--- src/rtl/coh_snoop_resp_if.sv ---
// Snoop responder bus bundle: coherence-controller snoop handshake, write-back
// data port, tag/data array read port and tag-state update strobe.
//   slave  : the responder (coh_snoop_resp)
//   master : the surrounding dcache / controller side
interface coh_snoop_resp_if #(
  parameter int unsigned SETS = 8,
  parameter int unsigned WAYS = 2,
  parameter int unsigned TAGW = 26
);
  localparam int unsigned IDXW = $clog2(SETS);
  localparam int unsigned WAYW = (WAYS > 1) ? $clog2(WAYS) : 1;

  // Snoop handshake
  logic                   ccwait;
  logic                   ccinv;
  logic [31:0]            ccsnoopaddr;
  logic                   ccwrite;
  logic                   snoop_busy;
  // Write-back port
  logic                   snp_dWEN;
  logic [31:0]            snp_daddr;
  logic [31:0]            snp_dstore;
  logic                   dwait;
  // Tag/data array read
  logic [IDXW-1:0]        tag_idx;
  logic [WAYS*TAGW-1:0]   tag_rdtag;
  logic [WAYS-1:0]        tag_rdvalid;
  logic [WAYS-1:0]        tag_rddirty;
  logic [WAYW-1:0]        data_way;
  logic                   data_off;
  logic [31:0]            data_rdword;
  // Tag-state update
  logic                   upd_en;
  logic [WAYW-1:0]        upd_way;
  logic                   upd_valid;
  logic                   upd_dirty;

  modport slave (
    input  ccwait, ccinv, ccsnoopaddr, dwait,
           tag_rdtag, tag_rdvalid, tag_rddirty, data_rdword,
    output ccwrite, snoop_busy, snp_dWEN, snp_daddr, snp_dstore,
           tag_idx, data_way, data_off,
           upd_en, upd_way, upd_valid, upd_dirty
  );

  modport master (
    output ccwait, ccinv, ccsnoopaddr, dwait,
           tag_rdtag, tag_rdvalid, tag_rddirty, data_rdword,
    input  ccwrite, snoop_busy, snp_dWEN, snp_daddr, snp_dstore,
           tag_idx, data_way, data_off,
           upd_en, upd_way, upd_valid, upd_dirty
  );
endinterface

--- src/rtl/coh_snoop_resp.sv ---
// Cache-side snoop responder: looks up a snooped block, flags a Modified hit on
// ccwrite, writes the two-word dirty block back, and applies the MSI downgrade
// (M->S, or ->I on invalidate) when the controller drops ccwait.
// Ports: CLK, RST (async, active-high), bus (coh_snoop_resp_if.slave).
module coh_snoop_resp #(
  parameter int unsigned SETS = 8,
  parameter int unsigned WAYS = 2,
  parameter int unsigned TAGW = 26
) (
  input  logic                CLK,
  input  logic                RST,
  coh_snoop_resp_if.slave     bus
);
  localparam int unsigned IDXW = $clog2(SETS);
  localparam int unsigned WAYW = (WAYS > 1) ? $clog2(WAYS) : 1;
  localparam int unsigned BLKW = 29;  // word-pair address bits [31:3]

  typedef enum logic [2:0] {IDLE, LOOKUP, FLUSH0, FLUSH1, HOLD} state_t;

  state_t            state, state_n;
  logic [BLKW-1:0]   blk_r, blk_n;
  logic              inv_r, inv_n;
  logic [WAYW-1:0]   hw_r, hw_n;
  logic              hd_r, hd_n;
  logic              hit_r, hit_n;

  logic              hit_c;
  logic [WAYW-1:0]   hw_c;
  logic              hd_c;
  logic              off_c;
  logic              unused_addr_lo;

  // Byte/word offset of the snooped address is irrelevant: whole block is handled.
  assign unused_addr_lo = ^bus.ccsnoopaddr[2:0];

  // Tag compare against the registered snoop address; lowest matching way wins.
  always_comb begin
    hit_c = 1'b0;
    hw_c  = '0;
    for (int unsigned w = 0; w < WAYS; w++) begin
      if (!hit_c && bus.tag_rdvalid[w] &&
          (bus.tag_rdtag[w*TAGW +: TAGW] == blk_r[BLKW-1 -: TAGW])) begin
        hit_c = 1'b1;
        hw_c  = WAYW'(w);
      end
    end
    hd_c = bus.tag_rddirty[hw_c];
  end

  // State and snoop-context registers.
  always_ff @(posedge CLK or posedge RST) begin
    if (RST) begin
      state <= IDLE;
      blk_r <= '0;
      inv_r <= 1'b0;
      hw_r  <= '0;
      hd_r  <= 1'b0;
      hit_r <= 1'b0;
    end else begin
      state <= state_n;
      blk_r <= blk_n;
      inv_r <= inv_n;
      hw_r  <= hw_n;
      hd_r  <= hd_n;
      hit_r <= hit_n;
    end
  end

  // Next-state and output decode.
  always_comb begin
    state_n        = state;
    blk_n          = blk_r;
    inv_n          = inv_r;
    hw_n           = hw_r;
    hd_n           = hd_r;
    hit_n          = hit_r;
    off_c          = 1'b0;
    bus.ccwrite    = 1'b0;
    bus.snoop_busy = 1'b0;
    bus.snp_dWEN   = 1'b0;
    bus.snp_daddr  = '0;
    bus.snp_dstore = '0;
    bus.tag_idx    = '0;
    bus.data_way   = '0;
    bus.data_off   = 1'b0;
    bus.upd_en     = 1'b0;
    bus.upd_way    = '0;
    bus.upd_valid  = 1'b0;
    bus.upd_dirty  = 1'b0;

    if (state != IDLE) begin
      bus.snoop_busy = 1'b1;
      bus.tag_idx    = blk_r[IDXW-1:0];
      // Invalidate request is sticky for the rest of the snoop.
      if (bus.ccinv) inv_n = 1'b1;
    end

    case (state)
      IDLE: begin
        // Gate with RST so every output reads 0 while reset is held.
        bus.snoop_busy = bus.ccwait & ~RST;
        if (bus.ccwait) begin
          blk_n   = bus.ccsnoopaddr[31:3];
          inv_n   = 1'b0;
          state_n = LOOKUP;
        end
      end
      LOOKUP: begin
        bus.ccwrite = hit_c & hd_c;
        hw_n        = hw_c;
        hd_n        = hd_c;
        hit_n       = hit_c;
        if (!bus.ccwait)          state_n = IDLE;
        else if (hit_c && hd_c)   state_n = FLUSH0;
        else                      state_n = HOLD;
      end
      FLUSH0, FLUSH1: begin
        off_c          = (state == FLUSH1);
        bus.ccwrite    = 1'b1;
        bus.snp_dWEN   = 1'b1;
        bus.snp_daddr  = {blk_r, off_c, 2'b00};
        bus.data_way   = hw_r;
        bus.data_off   = off_c;
        bus.snp_dstore = bus.data_rdword;
        if (!bus.ccwait)     state_n = IDLE;
        else if (!bus.dwait) state_n = (state == FLUSH0) ? FLUSH1 : HOLD;
      end
      HOLD: begin
        bus.ccwrite = hd_r & hit_r;
        if (!bus.ccwait) begin
          state_n       = IDLE;
          bus.upd_en    = hit_r;
          bus.upd_way   = hw_r;
          bus.upd_valid = ~(inv_r | bus.ccinv);
        end
      end
      default: state_n = IDLE;
    endcase
  end
endmodule

--- src/flat_wrapper.sv ---
// flat-port wrapper written by rule: the top's interface ports become plain ports
module coh_snoop_resp_flat 
#(
  parameter int unsigned SETS = 8,
  parameter int unsigned WAYS = 2,
  parameter int unsigned TAGW = 26
)
  (CLK, RST, bus_ccwait, bus_ccinv, bus_ccsnoopaddr, bus_dwait, bus_tag_rdtag, bus_tag_rdvalid, bus_tag_rddirty, bus_data_rdword, bus_ccwrite, bus_snoop_busy, bus_snp_dWEN, bus_snp_daddr, bus_snp_dstore, bus_tag_idx, bus_data_way, bus_data_off, bus_upd_en, bus_upd_way, bus_upd_valid, bus_upd_dirty);
  coh_snoop_resp_if #(.SETS(SETS), .WAYS(WAYS), .TAGW(TAGW)) bus_i ();
  input  logic CLK;
  input  logic RST;
  input wire logic [$bits(bus_i.ccwait)-1:0] bus_ccwait;
  input wire logic [$bits(bus_i.ccinv)-1:0] bus_ccinv;
  input wire logic [$bits(bus_i.ccsnoopaddr)-1:0] bus_ccsnoopaddr;
  input wire logic [$bits(bus_i.dwait)-1:0] bus_dwait;
  input wire logic [$bits(bus_i.tag_rdtag)-1:0] bus_tag_rdtag;
  input wire logic [$bits(bus_i.tag_rdvalid)-1:0] bus_tag_rdvalid;
  input wire logic [$bits(bus_i.tag_rddirty)-1:0] bus_tag_rddirty;
  input wire logic [$bits(bus_i.data_rdword)-1:0] bus_data_rdword;
  output wire logic [$bits(bus_i.ccwrite)-1:0] bus_ccwrite;
  output wire logic [$bits(bus_i.snoop_busy)-1:0] bus_snoop_busy;
  output wire logic [$bits(bus_i.snp_dWEN)-1:0] bus_snp_dWEN;
  output wire logic [$bits(bus_i.snp_daddr)-1:0] bus_snp_daddr;
  output wire logic [$bits(bus_i.snp_dstore)-1:0] bus_snp_dstore;
  output wire logic [$bits(bus_i.tag_idx)-1:0] bus_tag_idx;
  output wire logic [$bits(bus_i.data_way)-1:0] bus_data_way;
  output wire logic [$bits(bus_i.data_off)-1:0] bus_data_off;
  output wire logic [$bits(bus_i.upd_en)-1:0] bus_upd_en;
  output wire logic [$bits(bus_i.upd_way)-1:0] bus_upd_way;
  output wire logic [$bits(bus_i.upd_valid)-1:0] bus_upd_valid;
  output wire logic [$bits(bus_i.upd_dirty)-1:0] bus_upd_dirty;
  assign bus_i.ccwait = bus_ccwait;
  assign bus_i.ccinv = bus_ccinv;
  assign bus_i.ccsnoopaddr = bus_ccsnoopaddr;
  assign bus_i.dwait = bus_dwait;
  assign bus_i.tag_rdtag = bus_tag_rdtag;
  assign bus_i.tag_rdvalid = bus_tag_rdvalid;
  assign bus_i.tag_rddirty = bus_tag_rddirty;
  assign bus_i.data_rdword = bus_data_rdword;
  assign bus_ccwrite = bus_i.ccwrite;
  assign bus_snoop_busy = bus_i.snoop_busy;
  assign bus_snp_dWEN = bus_i.snp_dWEN;
  assign bus_snp_daddr = bus_i.snp_daddr;
  assign bus_snp_dstore = bus_i.snp_dstore;
  assign bus_tag_idx = bus_i.tag_idx;
  assign bus_data_way = bus_i.data_way;
  assign bus_data_off = bus_i.data_off;
  assign bus_upd_en = bus_i.upd_en;
  assign bus_upd_way = bus_i.upd_way;
  assign bus_upd_valid = bus_i.upd_valid;
  assign bus_upd_dirty = bus_i.upd_dirty;
  coh_snoop_resp #(.SETS(SETS), .WAYS(WAYS), .TAGW(TAGW)) u_core (.CLK(CLK), .RST(RST), .bus(bus_i));
endmodule
--- config.mk ---
export PLATFORM = ihp-sg13g2
export DESIGN_NAME = coh_snoop_resp_flat
export DESIGN_NICKNAME = d
export VERILOG_FILES = /design/src/rtl/coh_snoop_resp_if.sv /design/src/rtl/coh_snoop_resp.sv /design/src/flat_wrapper.sv
export SDC_FILE = /design/constraint.sdc
export NUM_CORES = 1
export LEC_CHECK = 0
export ABC_AREA = 1
export BUFFER_PORTS_ARGS = -buffer_cell sg13g2_buf_2
export CAP_MARGIN = 20
export CORE_MARGIN = 20
export CORE_UTILIZATION = 54
export CTS_CLUSTER_SIZE = 4
export DETAILED_ROUTE_END_ITERATION = 16
export PLACE_DENSITY = 0.95
export RECOVER_POWER = 100
export SYNTH_ARGS = -nofsm -noshare
export SYNTH_HDL_FRONTEND = slang
export SYNTH_SLANG_ARGS = --single-unit
--- constraint.sdc ---
create_clock -name CLK -period 2.6 [get_ports CLK]
set_clock_uncertainty 0.2 [all_clocks]
set_input_delay 0.13 -clock CLK [delete_from_list [all_inputs] [get_ports CLK]]
set_output_delay 0.13 -clock CLK [all_outputs]
set_load 0.01 [all_outputs]
--- ihp-sg13g2_excerpts/config.mk ---
# Excerpt of ihp-sg13g2/config.mk
# A value set with ?= is a default, which the design's own settings replace.
export DONT_USE_CELLS += \
sg13g2_lgcp_1 \
sg13g2_sighold \
sg13g2_slgcp_1 \
sg13g2_dfrbp_2
export IO_PLACER_V ?= Metal2
export IO_PLACER_H ?= Metal3
export MIN_ROUTING_LAYER    ?= Metal2
export MAX_ROUTING_LAYER    ?= Metal5
--- ihp-sg13g2_excerpts/tech.lef ---
# Excerpt of ihp-sg13g2/lef/sg13g2_tech.lef
LAYER Metal2
  TYPE ROUTING ;
  DIRECTION VERTICAL ;
  PITCH 0.48 ;
  WIDTH 0.20 ;
END Metal2
LAYER Metal3
  TYPE ROUTING ;
  DIRECTION HORIZONTAL ;
  PITCH 0.42 ;
  WIDTH 0.20 ;
END Metal3
LAYER Metal4
  TYPE ROUTING ;
  DIRECTION VERTICAL ;
  PITCH 0.48 ;
  WIDTH 0.20 ;
END Metal4
LAYER Metal5
  TYPE ROUTING ;
  DIRECTION HORIZONTAL ;
  PITCH 0.42 ;
  WIDTH 0.20 ;
END Metal5
# Excerpt of ihp-sg13g2/lef/sg13g2_stdcell.lef
SITE CoreSite
  CLASS CORE ;
  SIZE 0.48 BY 3.78 ;
END CoreSite
--- ihp-sg13g2_excerpts/setRC.tcl ---
# Excerpt of ihp-sg13g2/setRC.tcl
# kohm/um and pF/um, for estimates until the routed wires are extracted.
set_layer_rc -layer Metal2 -resistance 2.53519E-03 -capacitance 1.69121E-04
set_layer_rc -layer Metal3 -resistance 1.54329E-03 -capacitance 1.82832E-04
set_layer_rc -layer Metal4 -resistance 6.31424E-04 -capacitance 1.66454E-04
set_layer_rc -layer Metal5 -resistance 6.84051E-04 -capacitance 8.57431E-05
set_wire_rc -signal -resistance 2.07259E-03 -capacitance 1.73072E-04
set_wire_rc -clock -resistance 2.48603E-03 -capacitance 1.44812E-04
--- ihp-sg13g2_excerpts/cells.lib ---
/* Excerpt of the cell library that the flow read, with its values unchanged. Cells: for some kinds
   of gate, the type with the most total area after synthesis of run 1. Some cells of the worst
   setup path after synthesis of run 1 are included. Some of that path's arcs have their delay
   table, with only the index points near the path's slews and loads. The other tables are samples,
   cut to their first index points. Everything else is left out. */
/* ihp-sg13g2/lib/sg13g2_stdcell_typ_1p20V_25C.lib */
library (sg13g2_stdcell_typ_1p20V_25C) {
  delay_model : table_lookup;
  capacitive_load_unit (1,pf);
  leakage_power_unit : "1pW";
  time_unit : "1ns";
  voltage_unit : "1V";
  nom_temperature : 25;
  nom_voltage : 1.2;
  operating_conditions (sg13g2_stdcell_typ_1p20V_25C) {
    process : 1;
    temperature : 25;
    voltage : 1.2;
  }
  lu_table_template (TIMING_DELAY_7x7ds1) {
    variable_1 : input_net_transition;
    variable_2 : total_output_net_capacitance;
  }
  power_lut_template (passive_POWER_7x1ds1) {
    variable_1 : input_transition_time;
  }
  cell (sg13g2_a21oi_2) {
    area : 14.5152;
    pin (Y) {
      direction : "output";
      function : "!((A1*A2)+B1)";
      max_capacitance : 0.6;
      timing () {
        related_pin : "A1";
        timing_sense : negative_unate;
        timing_type : combinational;
        cell_rise (TIMING_DELAY_7x7ds1) {
          index_1 ("0.0186, 0.0966, 0.174");
          index_2 ("0.001, 0.0468");
          values ( \
            "0.0426892, 0.17852", \
            "0.0672979, 0.210893", \
            "0.0802396, 0.238021" \
          );
        }
      }
    }
    pin (A1) {
      direction : "input";
      capacitance : 0.00581304;
    }
    pin (A2) {
      direction : "input";
      capacitance : 0.00608028;
    }
    pin (B1) {
      direction : "input";
      capacitance : 0.00564011;
    }
  }
  cell (sg13g2_buf_16) {
    area : 45.36;
    pin (X) {
      direction : "output";
      function : "A";
      max_capacitance : 4.8;
      timing () {
        related_pin : "A";
        timing_sense : positive_unate;
        timing_type : combinational;
        cell_rise (TIMING_DELAY_7x7ds1) {
          index_1 ("0.0186, 0.0966");
          index_2 ("0.001, 0.3744");
          values ( \
            "0.0559696, 0.129942", \
            "0.09361, 0.168776" \
          );
        }
      }
    }
    pin (A) {
      direction : "input";
      capacitance : 0.0170499;
    }
  }
  cell (sg13g2_dfrbpq_1) {
    area : 48.9888;
    cell_leakage_power : 510.516;
    pin (Q) {
      direction : "output";
      function : "IQ";
      max_capacitance : 0.3;
      timing () {
        related_pin : "CLK";
        timing_sense : non_unate;
        timing_type : rising_edge;
        cell_rise (TIMING_DELAY_7x7ds1) {
          index_1 ("0.0186, 0.0966");
          index_2 ("0.001, 0.0234");
          values ( \
            "0.156312, 0.221556", \
            "0.193883, 0.259702" \
          );
        }
      }
    }
    pin (CLK) {
      direction : "input";
      capacitance : 0.00276968;
      internal_power () {
        rise_power (passive_POWER_7x1ds1) {
          index_1 ("0.0186, 0.0966, 0.174");
          values ( \
            "0.0110468, 0.0106605, 0.0106869" \
          );
        }
      }
    }
    pin (D) {
      direction : "input";
      capacitance : 0.00141962;
    }
    pin (RESET_B) {
      direction : "input";
      capacitance : 0.00508666;
    }
    ff (IQ,IQN) {
      clear : "RESET_B'";
      clocked_on : "CLK";
      next_state : "D";
    }
  }
  cell (sg13g2_inv_1) {
    area : 5.4432;
    cell_leakage_power : 63.0032;
    pin (Y) {
      direction : "output";
      function : "!(A)";
      max_capacitance : 0.3;
    }
    pin (A) {
      direction : "input";
      capacitance : 0.00286745;
    }
  }
  cell (sg13g2_inv_8) {
    area : 18.144;
    pin (Y) {
      direction : "output";
      function : "!(A)";
      max_capacitance : 2.4;
      timing () {
        related_pin : "A";
        timing_sense : negative_unate;
        timing_type : combinational;
        cell_fall (TIMING_DELAY_7x7ds1) {
          index_1 ("0.0186, 0.0966");
          index_2 ("0.001, 0.1872");
          values ( \
            "0.0159371, 0.0723144", \
            "0.0310848, 0.117886" \
          );
        }
      }
    }
    pin (A) {
      direction : "input";
      capacitance : 0.0224507;
    }
  }
  cell (sg13g2_nand2_1) {
    area : 7.2576;
    cell_leakage_power : 81.2456;
    pin (Y) {
      direction : "output";
      function : "!(A*B)";
      max_capacitance : 0.3;
    }
    pin (A) {
      direction : "input";
      capacitance : 0.00288593;
    }
    pin (B) {
      direction : "input";
      capacitance : 0.00297812;
    }
  }
  cell (sg13g2_nor2_1) {
    area : 7.2576;
    cell_leakage_power : 82.9235;
    pin (Y) {
      direction : "output";
      function : "!(A+B)";
      max_capacitance : 0.3;
    }
    pin (A) {
      direction : "input";
      capacitance : 0.00304068;
    }
    pin (B) {
      direction : "input";
      capacitance : 0.00291906;
    }
  }
}
; Use of the excerpt's cells after synthesis of run 1
[synth_cells_by_type]
columns = cell, n, area_um2
row1 = dfrbpq_1, 36, 1763.6
row2 = nor2_1, 179, 1299.1
row3 = nand2_1, 117, 849.1
row4 = inv_1, 66, 359.3
row5 = buf_16, 2, 90.7
row6 = inv_8, 1, 18.1
row7 = a21oi_2, 1, 14.5
row8 = types not in the excerpt (23), 233, 2376.8
row9 = all cells, 635, 6771.3

; Cell delays on the worst setup path before layout of run 1
; Ideal clock, no wire load.
[synth_launch]
path_kind = reg2reg
launch_clock_arrival_ns = 0.0000
[synth_path_arcs]
columns = cell, pins, edges, input_slew_ns, load_pF, cell_delay_ns
row1 = dfrbpq_1, CLK->Q, rise->rise, 0.0000, 0.0173, 0.1948
row2 = buf_16, A->X, rise->rise, 0.0798, 0.0445, 0.0943
row3 = inv_8, A->Y, rise->fall, 0.0277, 0.0179, 0.0232
row4 = nand2_2, A->Y, fall->rise, 0.0149, 0.0061, 0.0268
row5 = nand2_1, A->Y, rise->fall, 0.0220, 0.0055, 0.0500
row6 = nor2_2, B->Y, fall->rise, 0.0467, 0.0029, 0.0448
row7 = nand2_1, A->Y, rise->fall, 0.0357, 0.0028, 0.0432
row8 = nor2_1, B->Y, fall->rise, 0.0322, 0.0031, 0.0520
row9 = nand2_1, B->Y, rise->fall, 0.0469, 0.0055, 0.0634
row10 = nor2_2, B->Y, fall->rise, 0.0478, 0.0093, 0.0660
row11 = nand3_1, B->Y, rise->fall, 0.0610, 0.0055, 0.0954
row12 = nand2_2, B->Y, fall->rise, 0.0734, 0.0122, 0.0610
row13 = nand3_1, B->Y, rise->fall, 0.0478, 0.0059, 0.0932
row14 = a21oi_2, A1->Y, fall->rise, 0.0811, 0.0014, 0.0637
[synth_path_end]
arrival_ns = 0.9716
required_ns = 2.2792
setup_slack_ns = 1.3077

==> out/metrics.yaml, run 1 <==
antennaDiodeCount: 0
track_usage: 0.131
drv_fanout: 0
setup_viol: 0
nets: 1001
numCtsBuffers: 9
routed_wl_um: 22900
grt_first_pass_wirelength_um: 33800
synth_top_cell_by_area: "dfrbpq_1"
worstMarginPinSlew_ns: 0.272
required_ns: 2.53
cts_tree: "built"
die_area_mm2: 0.0231
yosys_warnings: 1
relSlewSlack: 0.892
ys_types: 30
period_share: 0.829
avgViaCountPerCell: 5.70
synth_comb_area_leader: "simple AND/OR/NAND/NOR gates"
p_seq_frac: 0.388
dp_hpwl_um: 18500
gr-total-overflow: 0
yosysTopAreaCellShare: 0.260
swShare: 0.443
p_clk_frac: 0.085
ys_dominant_reg_cell: "dfrbpq_1"
cts-root-buf: "buf_4"
maxCapViolations: 0
coreArea_mm2: 0.0118
finalMaxSlewViolations: 0
clk_pin_slew_ns: 0.05
ys_seq_elements: 36
htreeDepth: 3
path_class: "flip-flop to flip-flop"
netlist_area_mm2: 0.00677
clk_latency_ns: 0.24
p_leak_nw: 237
syn_to_final_growth_pct: 31.5
cp_max_fo: 7
combPwrFrac: 0.528
ir_drop_v: 0.00810
power.density_mw_per_mm2: 369
synth_simple_gate_area_frac: 0.473
dp_cells: 832
fillers: 592
n_tap_cell: 0
fin_crit_ns: 2.15
cts_setup_buffers: 0
instances_no_fill: 878
drt-pass1-iter-count: 4
die_w_um: 152
grt_max_degree: 9
crit_path_end_kind: "flip-flop"
wl_per_cell_um: 26.1
critPathArrivalTime_ns: 2.08
die_y_um: 152
ys_seq_area_frac: 0.260
syn_area_per_cell_um2: 10.7
drc: 0
grt_pass1_vias: 4839
finalHoldViolCount: 0
synth-compound-area-share: 0.0804
hold_path.class: "input port to asynchronous set/reset pin"
synthCells: 635
synth.most_common_cell: "nor2_1"
synthXorXnorAreaFrac: 0.0450
postRouteAntennaNets: 0
muxShareOfSynthArea: 0.00590
place.gp.congestion: 0.649
io_pins: 201
ys_top_cells_by_count: "179 x nor2_1, 117 x nand2_1, 66 x inv_1"
cts_resized: 0
vias: 5003
clock_sinks: 36
clockBufferDepth: 2
io_buffers: 194
rsz0062_at_grt: "false"
drt_iter0_drc: 408
initial_core_util: 0.575
setup-tns-final_ns: 0
cts_hold_buffers: 33
p_int_w: 0.00183
num_rows: 28
yosys-top-cells-area: "dfrbpq_1 26%, nor2_1 19%, nand2_1 13%, inv_1 5.3%, a21oi_1 4.7%"
max_freq_mhz: 464
cp-start-kind: "flip-flop"
status: "completed"
p_sw_w: 0.00145
drive_gt1_frac: 0.197
antenna_found_initial: 0
## placed cells by master (no fill, tap or decap), drive strengths merged
cell type / instances
and2: 1
nor4: 2
nor2: 191
nand3: 21
nand2b: 8
xnor2: 11
dlygate4sd3: 33
xor2: 10
nor2b: 35
a22oi: 2
o21ai: 21
buf: 227
tielo: 3
dfrbpq: 36
mux2: 2
inv: 93
nor3: 10
a21oi: 36
nand2: 129
nand4: 7
## final cells by class
type | instances | area, um2 | area share
clock buffer | 9 | 131 | 0.0147
clock inverter | 4 | 21.8 | 0.00244
inverter | 89 | 562 | 0.0631
multi-input combinational | 486 | 4070 | 0.457
sequential | 36 | 1760 | 0.198
tie | 3 | 21.8 | 0.00244
timing repair buffer | 251 | 2340 | 0.263
## final timing paths
kind / startpoint / to / slack [ns] / depth (start not counted)
max: u_core.state[1]$_DFFE_PP0P_ / u_core.blk_r[4]$_DFFE_PP0P_ / 0.45 / 8
min: RST / u_core.blk_r[16]$_DFFE_PP0P_ / 0.04 / 2
max reg2reg: u_core.state[1]$_DFFE_PP0P_ / u_core.blk_r[4]$_DFFE_PP0P_ / 0.45 / 8
min reg2reg: u_core.blk_r[2]$_DFFE_PP0P_ / u_core.blk_r[2]$_DFFE_PP0P_ / 0.12 / 2
max in group asynchronous: RST / u_core.blk_r[9]$_DFFE_PP0P_ / 1.56 / 4
min in group CLK: bus_dwait / u_core.state[2]$_DFFE_PP0P_ / 0.05 / 6
## power groups by stage
| stage | Clock (W) | Sequential (W) | Combinational (W) |
|---|---|---|---|
| floorplan | 0 | 0.00118 | 0.00122 |
| global placement | 0 | 0.00127 | 0.00164 |
| detailed placement | 0 | 0.00128 | 0.00171 |
| CTS | 0.000273 | 0.00127 | 0.00176 |
| global route | 0.000303 | 0.00129 | 0.00190 |
| finish | 0.000278 | 0.00127 | 0.00173 |
## metal layers
layer / vias to the layer above / wire (um) / global-route usage
Metal1: 2430 / - / -
Metal2: 2218 / 10700 / 0.327
Metal3: 349 / 9480 / 0.186
Metal4: 6 / 2670 / 0.0320
Metal5: - / 22 / 0
## stage by stage
stage | utilization | hold WS, ns | power [W] | instance area, um2 | setup slack (ns)
floorplan | - | 0.0441 | 0.00240 | 6790 | 1.31
detailed placement | 0.712 | 0.106 | 0.00299 | 8390 | 0.982
finish | 0.756 | 0.0386 | 0.00328 | 8910 | 0.446
CTS | 0.770 | 0.00323 | 0.00330 | 9080 | 0.719
global placement | 0.712 | 0.0886 | 0.00291 | 8390 | 1.04
global route | 0.756 | 0.0462 | 0.00349 | 8910 | 0.348
## flip-flops by register name, summed over array words and instances (netlist names)
signal and count:
u_core.blk_r 29, u_core.hit_r 1, u_core.hw_r 1, u_core.hd_r 1, u_core.inv_r 1, u_core.state 3
## cell families after synthesis
group | count (synthesis)
other | 1
XOR/XNOR | 21
AND/OR/NAND/NOR | 404
flip-flops | 36
AO/OA/AOI/OAI | 59
buffers and inverters | 112
multiplexers | 2
## worst max-delay path: stages, from the launching register on
cell,delay [ns]
dfrbpq_1,0.25
nor2_1,0.20
nand2_1,0.12
inv_1,0.15
nand2_1,0.18
nor2_1,0.12
dlygate4sd3_1,0.41
a21oi_1,0.04
dlygate4sd3_1,0.38
(Power assumes the default switching activity.)
==> inputs of run 2 (changes only) <==
--- a/config.mk
+++ b/config.mk
@@ -9,10 +9,10 @@
 export BUFFER_PORTS_ARGS = -buffer_cell sg13g2_buf_2
 export CAP_MARGIN = 20
 export CORE_MARGIN = 20
-export CORE_UTILIZATION = 54
+export CORE_UTILIZATION = 45
 export CTS_CLUSTER_SIZE = 4
 export DETAILED_ROUTE_END_ITERATION = 16
-export PLACE_DENSITY = 0.95
+export PLACE_DENSITY = 0.88
 export RECOVER_POWER = 100
 export SYNTH_ARGS = -nofsm -noshare
 export SYNTH_HDL_FRONTEND = slang
==> constraint.sdc (replaced) <==
create_clock -name CLK -period 1.8 [get_ports CLK]
set_clock_uncertainty 0.2 [all_clocks]
set_input_delay 0.09 -clock CLK [delete_from_list [all_inputs] [get_ports CLK]]
set_output_delay 0.09 -clock CLK [all_outputs]
set_load 0.01 [all_outputs]
==> run 2 against run 1 <==
Net effect:
- hold slack worse by 0.027 ns
- global-route usage fell by 2.4 points
- wire length down 6.5%
- first-iteration DRC count fell by 23%
- flip-flop and latch count is the same
- die area up 15%
- sequential power is 47% higher
==> out/metrics.yaml, run 2 (synthesis gave the netlist of run 1 again) <==
status: "completed"
htreeDepth: 3  # unchanged
postRouteAntennaNets: 0  # unchanged
finalHoldViolCount: 0  # unchanged
cp-start-kind: "flip-flop"
whs_ns: 0.0113  # -0.0273 ns
drc: 0  # unchanged
r2r_cells: 7  # -1
instances_no_fill: 885  # +0.80%
routed_wl_um: 21400  # -6.5%
period_share: 0.963
cts_tree: "built"
maxCapViolations: 0  # unchanged
initial_core_util: 0.472  # -0.102
post-place-ws_ns: 0.322  # -0.660 ns
fin_ws_ns: 0.0672  # -0.379 ns
setup_viol: 0  # unchanged
cts-root-buf: "buf_4"
drt_iter0_drc: 316  # -23%
critPathArrivalTime_ns: 1.44  # -0.64 ns
io_buffers: 194  # unchanged
hold_path.class: "input port to asynchronous set/reset pin"
largest_reg_flops: 29  # unchanged
die_w_um: 163  # +7.0%
cpMostUsedCell: "nand2_1"
path_class: "flip-flop to primary output"
grt_pass1_vias: 4728  # -2.3%
top_register: "u_core.blk_r"
reg.largest.list: "u_core.blk_r: 29 flops, u_core.state: 3 flops"
gr-total-overflow: 0  # unchanged
drt-pass1-iter-count: 4  # unchanged
required_ns: 1.51  # -1.02 ns
relSlewSlack: 0.904  # +0.0127
crit_path_end_kind: "primary output"
track_usage: 0.107  # -0.0236
coreArea_mm2: 0.0143  # +22%
layout_commonest_cell: "nor2_1"
dp_hpwl_um: 18000  # -2.6%
avgViaCountPerCell: 5.46  # -4.3%
wl_per_cell_um: 24.2  # -7.3%
nets: 1008  # +0.70%
drive_gt1_frac: 0.247  # +0.0504
place.gp.congestion: 0.568  # -12%
finalMaxSlewViolations: 0  # unchanged
io_pins: 201  # unchanged
dp_cells: 832  # unchanged
grt_max_degree: 9  # unchanged
numCtsBuffers: 9  # unchanged
cp_cell_sequence: "nand2_1 > inv_1 > nor2_1 > nand2_1 > nor2_1 > nand2_1 > nor2_2 > nand2_2 > nand3_1 > nand2_2 > nand2_1 > nand3_1 > buf_2"
cp_max_fo: 5  # -2
worstMarginPinSlew_ns: 0.240  # -0.0318 ns
die_y_um: 163  # +7.0%
fin_area_mm2: 0.00913  # +2.5%
power.density_mw_per_mm2: 521  # +41%
postPlaceCellArea_mm2: 0.00841  # +0.30%
syn_to_final_growth_pct: 34.8
max_freq_mhz: 577
ir_drop_v: 0.00981  # +21%
cpPeakStageDelay_ns: 0.21  # -0.20 ns
clock_sinks: 36  # unchanged
clk_pin_slew_ns: 0.04  # about the same
grt_first_pass_wirelength_um: 31700  # -6.2%
cp-startpoint: "u_core.blk_r[23]$_DFFE_PP0P_"
num_rows: 31  # +11%
finalPower_w: 0.00476  # +45%
die_area_mm2: 0.0265  # +15%
clockBufferDepth: 2  # unchanged
drv_fanout: 0  # unchanged
n_tap_cell: 0  # unchanged
vias: 4828  # -3.5%
p_leak_nw: 371  # +57%
antennaDiodeCount: 0  # unchanged
fin_crit_ns: 1.73
fillers: 856  # +45%
layout_common_cells: "171 x nor2_1, 122 x buf_2, 112 x nand2_1, 98 x buf_1, 70 x inv_1"
slowest_stage: "dfrbpq_2"
clk_latency_ns: 0.23  # about the same
antenna_found_initial: 0  # unchanged
rr_startpoint: "u_core.state[1]$_DFFE_PP0P_"
-- run 2: cell count changes in the layout (fill, tap and decap cells not counted), sizes merged --
cell,previous run,this run
buf,227,231
dlygate4sd3,33,36
-- run 2: final cells by class --
| class | instances | area [um2] | share of cell area |
|---|---|---|---|
| inverter | 89 | 577 | 0.0632 |
| multi-input combinational | 486 | 4140 | 0.453 |
| clock buffer | 9 | 131 | 0.0143 |
| tie | 3 | 21.8 | 0.00239 |
| clock inverter | 4 | 21.8 | 0.00239 |
| sequential | 36 | 1800 | 0.197 |
| timing repair buffer | 258 | 2430 | 0.267 |
-- run 2: metrics by stage --
| stage | utilization | TNS (ns) |
|---|---|---|
| final | 0.636 | 0 |
| after global routing | 0.636 | -0.0396 |
| after CTS | 0.638 | 0 |
| after detailed placement | 0.587 | 0 |
| after global placement | 0.587 | 0 |
| after floorplan | - | 0 |
-- run 2: critical path: cells and delay by family, from the launching register on --
| kind | cells | cell delay, ns |
|---|---|---|
| flip-flops | 1 | 0.21 |
| buffers and inverters | 2 | 0.15 |
| AND/OR/NAND/NOR | 11 | 0.86 |
-- run 2: worst paths after layout --
kind	endpoint	slack, ns
min in group CLK	u_core.hw_r$_DFFE_PP0P_	0.09
max in group asynchronous	u_core.blk_r[6]$_DFFE_PP0P_	0.83
worst max-delay path	bus_ccwrite	0.07
worst max register to register	u_core.blk_r[4]$_DFFE_PP0P_	0.15
worst min-delay path	u_core.inv_r$_DFF_PP0_	0.01
worst min register to register	u_core.inv_r$_DFF_PP0_	0.10
-- run 2: layer usage --
metal	track usage	vias to the layer above	wire, um
Metal1	-	2444	-
Metal2	0.280	2154	11400
Metal5	0.000805	-	6
Metal4	0.00624	4	1370
Metal3	0.158	226	8610
-- run 2: where the power goes --
part           internal (W)  switching (W)  total, W
Combinational      0.000958        0.00155   0.00250
Clock              0.000190       0.000189  0.000379
Sequential          0.00157       0.000303   0.00187
Total               0.00272        0.00204   0.00476
-- run 2: repair_timing --
item	4_1_cts	5_1_grt
setup buffers	0	4
hold buffers	36	0
setup endpoints to repair	0	2
resized for setup	0	37
endpoints found under the hold margin	33	0
